## config.mk

```make
export PLATFORM = asap7
export DESIGN_NAME = pipe_stage_skid
export DESIGN_NICKNAME = d
export VERILOG_FILES = /design/src/rtl/pipe_stage_skid.sv
export SDC_FILE = /design/constraint.sdc
export NUM_CORES = 1
export LEC_CHECK = 0
export ABC_AREA = 1
export BUFFER_PORTS_ARGS = -buffer_cell BUFx4_ASAP7_75t_R
export CAP_MARGIN = 10
export CORE_ASPECT_RATIO = 0.8
export CORE_MARGIN = 3
export CORE_UTILIZATION = 56
export CORNER = BC
export DETAILED_ROUTE_END_ITERATION = 10
export GPL_TIMING_DRIVEN = 0
export PLACE_DENSITY_LB_ADDON = 0.05
export SLEW_MARGIN = 20
export SYNTH_ARGS = -nofsm -noshare
export SYNTH_HDL_FRONTEND = slang
export SYNTH_SLANG_ARGS = --single-unit
```

## constraint.sdc

```tcl
# times in ps, capacitances in fF
create_clock -name CLK -period 580 [get_ports CLK]
set_input_delay 87 -clock CLK [delete_from_list [all_inputs] [get_ports CLK]]
set_output_delay 87 -clock CLK [all_outputs]
set_load 0.5 [all_outputs]
```

## src/rtl/pipe_stage_skid.sv

```systemverilog
// rtl/pipe_stage_skid.sv - valid/ready pipeline stage with 2-entry skid buffer and flush-to-bubble
// Optional saturating statistics counters: PIPE_STAGE_SKID_STATS_EN
module pipe_stage_skid #(
   parameter int               WIDTH      = 64,
   parameter logic [WIDTH-1:0] BUBBLE_VAL = '0,
   parameter int               CNT_W      = 16
) (
   input  logic             CLK,
   input  logic             nRST,
   input  logic             flush,
   input  logic             in_valid,
   output logic             in_ready,
   input  logic [WIDTH-1:0] in_data,
   output logic             out_valid,
   input  logic             out_ready,
   output logic [WIDTH-1:0] out_data,
   output logic [1:0]       occupancy,
   output logic [CNT_W-1:0] stall_cycles,
   output logic [CNT_W-1:0] flush_drops
);

   // Encoding doubles as the occupancy count.
   typedef enum logic [1:0] {
      EMPTY = 2'd0,
      BUSY  = 2'd1,
      FULL  = 2'd2
   } state_t;

   state_t           state;
   logic [WIDTH-1:0] main_q;
   logic [WIDTH-1:0] skid_q;
   logic             acc;
   logic             take;

   assign in_ready  = (state != FULL);
   assign out_valid = (state != EMPTY);
   assign out_data  = main_q;
   assign occupancy = state;

   assign acc  = in_valid & in_ready;
   assign take = out_valid & out_ready;

   always_ff @(posedge CLK or negedge nRST) begin
      if (!nRST) begin
         state  <= EMPTY;
         main_q <= BUBBLE_VAL;
         skid_q <= BUBBLE_VAL;
      end else if (flush) begin
         state  <= EMPTY;
         main_q <= BUBBLE_VAL;
         skid_q <= BUBBLE_VAL;
      end else begin
         case (state)
            EMPTY: begin
               if (acc) begin
                  state  <= BUSY;
                  main_q <= in_data;
               end
            end
            BUSY: begin
               if (acc && take) begin
                  main_q <= in_data;
               end else if (acc) begin
                  state  <= FULL;
                  skid_q <= in_data;
               end else if (take) begin
                  state  <= EMPTY;
                  main_q <= BUBBLE_VAL;
               end
            end
            FULL: begin
               if (take) begin
                  state  <= BUSY;
                  main_q <= skid_q;
                  skid_q <= BUBBLE_VAL;
               end
            end
            default: begin
               state  <= EMPTY;
               main_q <= BUBBLE_VAL;
               skid_q <= BUBBLE_VAL;
            end
         endcase
      end
   end

`ifdef PIPE_STAGE_SKID_STATS_EN
   logic [CNT_W-1:0] stall_q;
   logic [CNT_W-1:0] drops_q;
   logic [1:0]       drop_n;
   logic [CNT_W+1:0] drop_sum;

   // A take in the flush cycle still delivers the head; an acc is lost with the rest.
   always_comb begin
      drop_n   = occupancy - {1'b0, take} + {1'b0, acc};
      drop_sum = {2'b00, drops_q} + {{CNT_W{1'b0}}, drop_n};
   end

   always_ff @(posedge CLK or negedge nRST) begin
      if (!nRST) begin
         stall_q <= '0;
         drops_q <= '0;
      end else begin
         if (out_valid && !out_ready && (stall_q != {CNT_W{1'b1}}))
            stall_q <= stall_q + CNT_W'(1);
         if (flush)
            drops_q <= (drop_sum > {2'b00, {CNT_W{1'b1}}}) ? {CNT_W{1'b1}} : drop_sum[CNT_W-1:0];
      end
   end

   assign stall_cycles = stall_q;
   assign flush_drops  = drops_q;
`else
   assign stall_cycles = '0;
   assign flush_drops  = '0;
`endif

endmodule
```

==> results of run 1 <==
[layout make-up]
type / instances / area (µm²)
clock buffer: 26 / 4.81
clock inverter: 6 / 0.496
inverter: 136 / 6.09
tie: 162 / 7.09
fill: 1444 / 81.4
tap: 106 / 3.09
buffer: 131 / 13.0
timing repair buffer: 137 / 14.4
multi-input combinational: 668 / 81.5
sequential: 130 / 49.3
[cell families (layout without fill, tap and decap cells)]
group | Yosys count | after routing | share of synthesized area (%)
and+or+nand+nor | 406 | 406 | 34.0
buffers and inverters | 267 | 436 | 12.8
AOI/OAI and AO/OA | 262 | 262 | 20.4
DFF | 130 | 130 | 32.9
other | 2 | 162 | 0.0583
[layer usage]
metal  part of all wire [%]  GRT usage [%]  vias up
M2                       36           18.1     5495
M5                      5.6           3.00        2
M3                       47           15.6      521
M4                       11           3.72      143
M1                        -              -     3830
M6                        0              0        0
M7                        0              0        -
[flip-flops by register name, indices dropped and copies added (netlist names)]
register,flops
occupancy,2
out_data,64
skid_q,64
[through the flow]
step | hold slack [ps] | power [µW] | area, µm² | util [%] | cells
6_report | 31.4 | 1350 | 180 | 68.8 | 1502
5_1_grt | 29.2 | 1400 | 180 | 68.8 | 1502
4_1_cts | 40.6 | 1360 | 179 | 68.6 | 1500
3_5_place_dp | 44.5 | 983 | 174 | 66.6 | 1468
3_3_place_gp | 44.1 | 978 | 174 | 66.6 | 1468
2_1_floorplan | 43.6 | 859 | 157 | - | 1227
[worst max-delay path, delay by kind of cell, from the launching register on]
| family | cells | cell delay [ps] |
|---|---|---|
| buffers and inverters | 4 | 89 |
| flip-flops | 1 | 69 |
[where the power goes]
group          internal (µW)  switching (µW)
clock network            233             146
registers                353            39.6
logic                    241             342
[synthesized netlist by cell type (all sizes together)]
| library cell | count |
|---|---|
| AND2 | 2 |
| TIELO | 1 |
| AOI21 | 67 |
| OR5 | 1 |
| NAND3 | 1 |
| OR2 | 1 |
| NOR3 | 64 |
| OAI21 | 194 |
| OA21 | 1 |
| BUF | 131 |
| NAND2 | 74 |
| NOR2 | 199 |
| AND4 | 64 |
| TIEHI | 1 |
| DFFASRHQN | 130 |
| INV | 136 |
[worst min-delay path by stage]
stage                                        start  cells after the start                       end
after floorplan            out_data[0]$_DFFE_PN0P_                      3   out_data[0]$_DFFE_PN0P_
after global placement    out_data[55]$_DFFE_PN0P_                      3  out_data[55]$_DFFE_PN0P_
after detailed placement  out_data[34]$_DFFE_PN0P_                      3  out_data[34]$_DFFE_PN0P_
after CTS                                 in_valid                      3  occupancy[0]$_DFFE_PN0P_
after global routing                          nRST                      1  out_data[21]$_DFFE_PN0P_
final                                         nRST                      1  out_data[18]$_DFFE_PN0P_
==> metrics.md, run 1 <==
| Metric | Value |
|---|---|
| M3 Wirelength | `1590 µm` |
| Commonest non-fill, non-tap cell in the layout | `OAI21x1` |
| Antenna Cells | `0` |
| Seq/Total Area, Yosys | `32.9%` |
| Remaining DRCs | `0` |
| Power Dens Cells | `7540 mW/mm²` |
| CTS Buf Count | `17` |
| GRT Residual Overflow | `0` |
| # Post-CTS Setup Buffers | `0` |
| DR WL M4 | `383 µm` |
| Worst-path clk slew | `12 ps` |
| Die width | `24.3 µm` |
| Max Transition Viols Final | `0` |
| Max Cap Viol | `0` |
| Drt pass-1 iters | `4` |
| Root Driver | `BUFx4` |
| Register bit total from synthesis | `130` |
| Clock latency on the worst-skew pair | `63 ps` |
| Row count | `53` |
| Worst path max stage delay | `roughly 69 ps` |
| Share of layout cells above drive strength 1 | `29.4%` |
| Syn Area/Cell | `0.141 µm²` |
| Setup crit end | `occupancy[0]` |
| Vias/cell | `approximately 6.7` |
| Routed wire length | `3400 µm` |
| R2r setup slk | `around 360 ps` |
| Crit-path max FO | `10` |
| Setup TNS Final | `0 ps` |
| RSZ-0062 raised after global routing | `false` |
| Worst Slack Setup Final | `267 ps` |
| R2R Path Start | `occupancy[0]$_DFFE_PN0P_` |
| WP data arrival | `226 ps` |
| Hold Vio Cnt, Final | `0` |
| Status | `complete, no violations` |
| Hold buffers post-CTS | `0` |
| Distinct cell type count after synthesis | `28` |
| CP endpoint kind | `output port` |
| Routability cong. | `roughly 0.54` |
| Clock Skews | `3.24 ps` |
| Final Critical Period | `about 310 ps` |
| Post-Syn Instances | `1067` |
| GRT Total Usage | `8.23%` |
| Post-synth top area share | `between 30% and 40%` |
| Final Setup Violations | `0` |
| I/O Pins | `169` |
| Wire per inst | `2.27 µm` |
| Synth Cell Area | `150 µm²` |
| Initial core utilization | `57.4%` |
| Pin count of the biggest net entering global routing | `131` |
| Area growth syn-to-layout | `19.9%` |
| Final #Nets | `1452` |
| Critical path class | `flip-flop to output port` |
| Worst min path class | `input port to async pin` |
| CP Launch Type | `flip-flop` |
| Reg-to-Reg End | `out_data[35]$_DFFE_PN0P_` |
| Final Cycle Share | `53.9%` |
| Ranking of synthesized cells by area | `DFFASRHQNx1 (33%), OAI21x1 (15%), NOR3x2 (9.5%)` |
| CP cell instances | `INVx4 -> BUFx3 -> BUFx3 -> BUFx4` |
| Leakage power | `0.0959 µW` |
| Core area | `261 µm²` |
| HPWL after DPL | `2580 µm` |
| Area leader, netlist | `DFFASRHQNx1` |
| Post-CTS sizing | `0` |
| Synthesis Warnings | `1` |
| CP max stage cell | `DFFASRHQNx1` |
| CP startpoint | `occupancy[0]$_DFFE_PN0P_` |
| Fmax | `~3.2 GHz` |
| Worst VDD drop | `0.00270 V` |
| Die Ht | `around 21 µm` |
| H-tree lvl count | `4` |
| Post-route ant nets | `0` |
| CTS Sinks | `130` |
| Crit path top cell by count | `BUFx3` |
| First-pass GRT wire length | `5250 µm` |
| Pre-CTS setup slack | `~320 ps` |
| TritonCTS clock tree | `built` |
| Die area | `501 µm²` |
| Vias in the first global route | `9259` |
| Commonest cells after routing, fill and taps aside | `OAI21x1 (194), NOR2x1 (148), BUFx4 (136), INVx1 (132)` |
| Worst EP required | `493 ps` |
| Number of port buffers | `135` |
| Via Count | `roughly 10000` |
| Worst Tran Pin Value | `about 100 ps` |
| Starting DRC count in detailed routing | `~150` |
| M2 Wirelength | `1230 µm` |
| Reg2reg path depth | `8` |
| Relative slew slack | `67.9%` |
| Clk buf depth | `2` |
Note: power is estimated with default switching activity, not from simulation.
==> run 2: changes to the inputs <==
- ABC_AREA: 1 -> 0
- clock period: 580 -> 300 ps (I/O delays scaled with it)
==> run 2 against run 1 <==
Compared with the run above: clock skew shrank 0.061 ps; sequential cell count is the same; via count shrank 18%; worst setup slack lost 220 ps; global-route usage shrank 0.14 points; critical endpoint is now out_valid.
==> metrics.md, run 2 <==
| Metric | Value |
|---|---|
| Ranking of synthesized cells by area | `DFFASRHQNx1 (43%), AO211x2 (13%), OAI21x1 (13%) (was DFFASRHQNx1 (33%), OAI21x1 (15%), NOR3x2 (9.5%))` |
| Drt pass-1 iters | `4 (unchanged)` |
| Final hold slack | `0.810 ps (was 31.4 ps)` |
| R2R Path Start | `occupancy[1]$_DFFE_PN0P_ (was occupancy[0]$_DFFE_PN0P_)` |
| Fmax | `3.94 GHz` |
| Cell-internal power | `1100 µW (was 827 µW)` |
| Synthesis Warnings | `1 (unchanged)` |
| Vias in the first global route | `7544 (was 9259)` |
| Worst Tran Pin Value | `126 ps (was 103 ps)` |
| Distinct cell type count after synthesis | `25 (was 28)` |
| Placed instance area | `139 µm² (was 174 µm²)` |
| Post-CTS sizing | `0 (unchanged)` |
| RSZ-0062 raised after global routing | `false (unchanged)` |
| CP endpoint kind | `output port (unchanged)` |
| Die width | `22.1 µm (was 24.3 µm)` |
| Final non-filler cell area | `145 µm² (was 180 µm²)` |
| Switch Pwr | `528 µW (about the same)` |
| CTS Buf Count | `17 (unchanged)` |
| Die area | `417 µm² (was 501 µm²)` |
| Final #Nets | `1104 (was 1452)` |
| Clock Skews | `3.17 ps (was 3.24 ps)` |
| First-pass GRT wire length | `4300 µm (was 5250 µm)` |
| Vias/cell | `7.20 (was 6.65)` |
| TritonCTS clock tree | `built (unchanged)` |
| Area leader, netlist | `DFFASRHQNx1 (unchanged)` |
| Seq/Total Area, Yosys | `42.5% (was 32.9%)` |
| # Post-CTS Setup Buffers | `0 (unchanged)` |
| GRT Residual Overflow | `0 (unchanged)` |
| Crit-path max FO | `10 (unchanged)` |
| Row count | `46 (was 53)` |
| Reg2reg path depth | `7 (was 8)` |
| Routability cong. | `0.552 (was 0.541)` |
| CTS Sinks | `130 (unchanged)` |
| Top FF cell, synth | `DFFASRHQNx1 (unchanged)` |
| Final Cycle Share | `about 85%` |
| Root Driver | `BUFx4 (unchanged)` |
| Worst-path clk slew | `12 ps (about the same)` |
| Antenna Cells | `0 (unchanged)` |
| Syn Area/Cell | `0.161 µm² (was 0.141 µm²)` |
| Combinational share of power | `25.3% (was 43.1%)` |
| Final Critical Period | `254 ps` |
| Relative slew slack | `60.6% (was 67.9%)` |
| Delay-heaviest family, CP | `buffers and inverters (unchanged)` |
| Synth top cells by count | `DFFASRHQNx1 (130), INVx1 (129), OAI21x1 (128), BUFx2 (67), AO211x2 (65) (was OAI21x1 (194), NOR2x1 (148), INVx1 (132), DFFASRHQNx1 (130), BUFx2 (74))` |
| Pin count of the biggest net entering global routing | `131 (unchanged)` |
| Wire per inst | `2.52 µm (was 2.27 µm)` |
| Status | `complete, no violations (unchanged)` |
| Post-Syn Instances | `719 (was 1067)` |
| Clk buf depth | `2 (unchanged)` |
| Area growth syn-to-layout | `25.3% (was 19.9%)` |
| Worst min path class | `input port to async pin (unchanged)` |
| Max Cap Viol | `0 (unchanged)` |
| HPWL after DPL | `2170 µm (was 2580 µm)` |
| Worst VDD drop | `0.00567 V (was 0.00270 V)` |
| Initial core utilization | `58.2% (was 57.4%)` |
| Via Count | `8209 (was 9991)` |
| Max Transition Viols Final | `0 (unchanged)` |
| Number of port buffers | `133 (was 135)` |
| Final Setup Violations | `0 (unchanged)` |
| Clock share of power | `44.2% (was 27.9%)` |
| Overall power | `1630 µW (was 1350 µW)` |
| Share of layout cells above drive strength 1 | `39.9% (was 29.4%)` |
| Net Sw Frac | `32.4% (was 39.0%)` |
| I/O Pins | `169 (unchanged)` |
| Post-route ant nets | `0 (unchanged)` |
| Die Ht | `18.9 µm (was 20.6 µm)` |
| Starting DRC count in detailed routing | `184 (was 151)` |
| Remaining DRCs | `0 (unchanged)` |
| Seq pwr share | `30.5% (was 29.0%)` |
| Worst path max stage delay | `42 ps (was 69 ps)` |
| Synth async-reset ratio | `100% (unchanged)` |
| Crit path buf inv count | `4 (unchanged)` |
| Setup TNS Final | `0 ps (unchanged)` |
| Hold buffers post-CTS | `1 (was 0)` |
| Worst EP required | `255 ps (was 493 ps)` |
| Reg-to-Reg End | `out_data[53]$_DFFE_PN0P_ (was out_data[35]$_DFFE_PN0P_)` |
| WP data arrival | `209 ps (was 226 ps)` |
| Power Dens Cells | `11200 mW/mm² (was 7540 mW/mm²)` |
| GRT Total Usage | `8.10% (was 8.23%)` |
| Core area | `199 µm² (was 261 µm²)` |
| Crit path top cell by count | `BUFx2 (was BUFx3)` |
| H-tree lvl count | `4 (unchanged)` |
| Critical path class | `flip-flop to output port (unchanged)` |
| CP cell instances | `BUFx6f -> BUFx2 -> BUFx2 -> NAND2x1 -> BUFx4 (was INVx4 -> BUFx3 -> BUFx3 -> BUFx4)` |
| Commonest non-fill, non-tap cell in the layout | `BUFx4 (was OAI21x1)` |
| CP max stage cell | `DFFASRHQNx1 (unchanged)` |
| Commonest cells after routing, fill and taps aside | `BUFx4 (134), DFFASRHQNx1 (130), TIEHIx1 (130), INVx1 (129), OAI21x1 (128) (was OAI21x1 (194), NOR2x1 (148), BUFx4 (136), INVx1 (132))` |
| Post-synth top area share | `42.5% (was 32.9%)` |
| Hold Vio Cnt, Final | `0 (unchanged)` |
| Clock latency on the worst-skew pair | `62 ps (was 63 ps)` |
| Synth Cell Area | `116 µm² (was 150 µm²)` |
| Register bit total from synthesis | `130 (unchanged)` |
| CP Launch Type | `flip-flop (unchanged)` |
| Leakage power | `0.0681 µW (was 0.0959 µW)` |
| Routed wire length | `2870 µm (was 3400 µm)` |
| Most frequent cell after synthesis | `DFFASRHQNx1 (was OAI21x1)` |
| R2r setup slk | `111 ps (was 357 ps)` |
[run 2: cell count changes after synthesis, moves of 63 or more]
| cell | previous run | this run |
|---|---|---|
| OR5x1 | 1 | 64 |
| AOI21x1 | 67 | 2 |
| OAI21x1 | 194 | 128 |
| AND4x1 | 64 | 0 |
| OA22x2 | 0 | 64 |
| NOR2x1 | 148 | 1 |
| AO211x2 | 0 | 65 |
| NAND2x1 | 71 | 6 |
[run 2: layer usage]
metal | vias up | GRT usage [%] | part of all wire [%] | wire (µm)
M1 | 2983 | - | - | -
M2 | 4464 | 17.2 | 35 | 994
M3 | 640 | 15.1 | 46 | 1320
M4 | 122 | 4.73 | 14 | 409
M5 | 0 | 2.72 | 5.2 | 149
M6 | 0 | 0 | 0 | 0
M7 | - | 0 | 0 | 0
[run 2: area by class of cell]
| class | count | area, µm² |
|---|---|---|
| plain buffers | 113 | 11.6 |
| clock buffers | 22 | 4.42 |
| clock inverters | 10 | 0.860 |
| fillers | 1044 | 54.0 |
| inverters | 132 | 5.88 |
| multi-input cells | 342 | 49.0 |
| flip-flops and latches | 130 | 49.3 |
| well taps | 92 | 2.68 |
| tie cells | 162 | 7.09 |
| repair buffers | 137 | 14.4 |
[run 2: power by group through the flow]
stage	Sequential, µW	Clock (µW)	Combinational (µW)
final	497	721	413
after detailed placement	506	0	408
after global placement	506	0	406
after global routing	499	746	433
after floorplan	501	0	270
after CTS	497	722	409
[run 2: cell families (layout without fill, tap and decap cells)]
| logic type | count (synthesis) | count (layout) | share of synthesized area, % |
|---|---|---|---|
| simple gates | 77 | 77 | 7.49 |
| buf+inv | 245 | 414 | 15.1 |
| flops | 130 | 130 | 42.5 |
| other cells | 2 | 162 | 0.0755 |
| compound gates | 265 | 265 | 34.8 |
[run 2: worst max path at each step]
stage,from,to,slack (ps),depth (start not counted)
after floorplan,out_ready,skid_q[58]$_DFFE_PN0P_,129,6
after global routing,occupancy[0]$_DFFE_PN0P_,out_valid,41,5
after global placement,out_ready,skid_q[10]$_DFFE_PN0P_,110,6
final,occupancy[0]$_DFFE_PN0P_,out_valid,46,5
after CTS,occupancy[0]$_DFFE_PN0P_,out_valid,47,5
after detailed placement,out_ready,skid_q[41]$_DFFE_PN0P_,110,6
[run 2: per-stage QoR]
step / util, % / setup WS, ps / cells
CTS: 72.5 / 47.2 / 1137
floorplan: - / 129 / 879
finish: 72.9 / 46.5 / 1140
global route: 72.9 / 40.8 / 1140
detailed placement: 69.8 / 110 / 1104
global placement: 69.8 / 110 / 1104
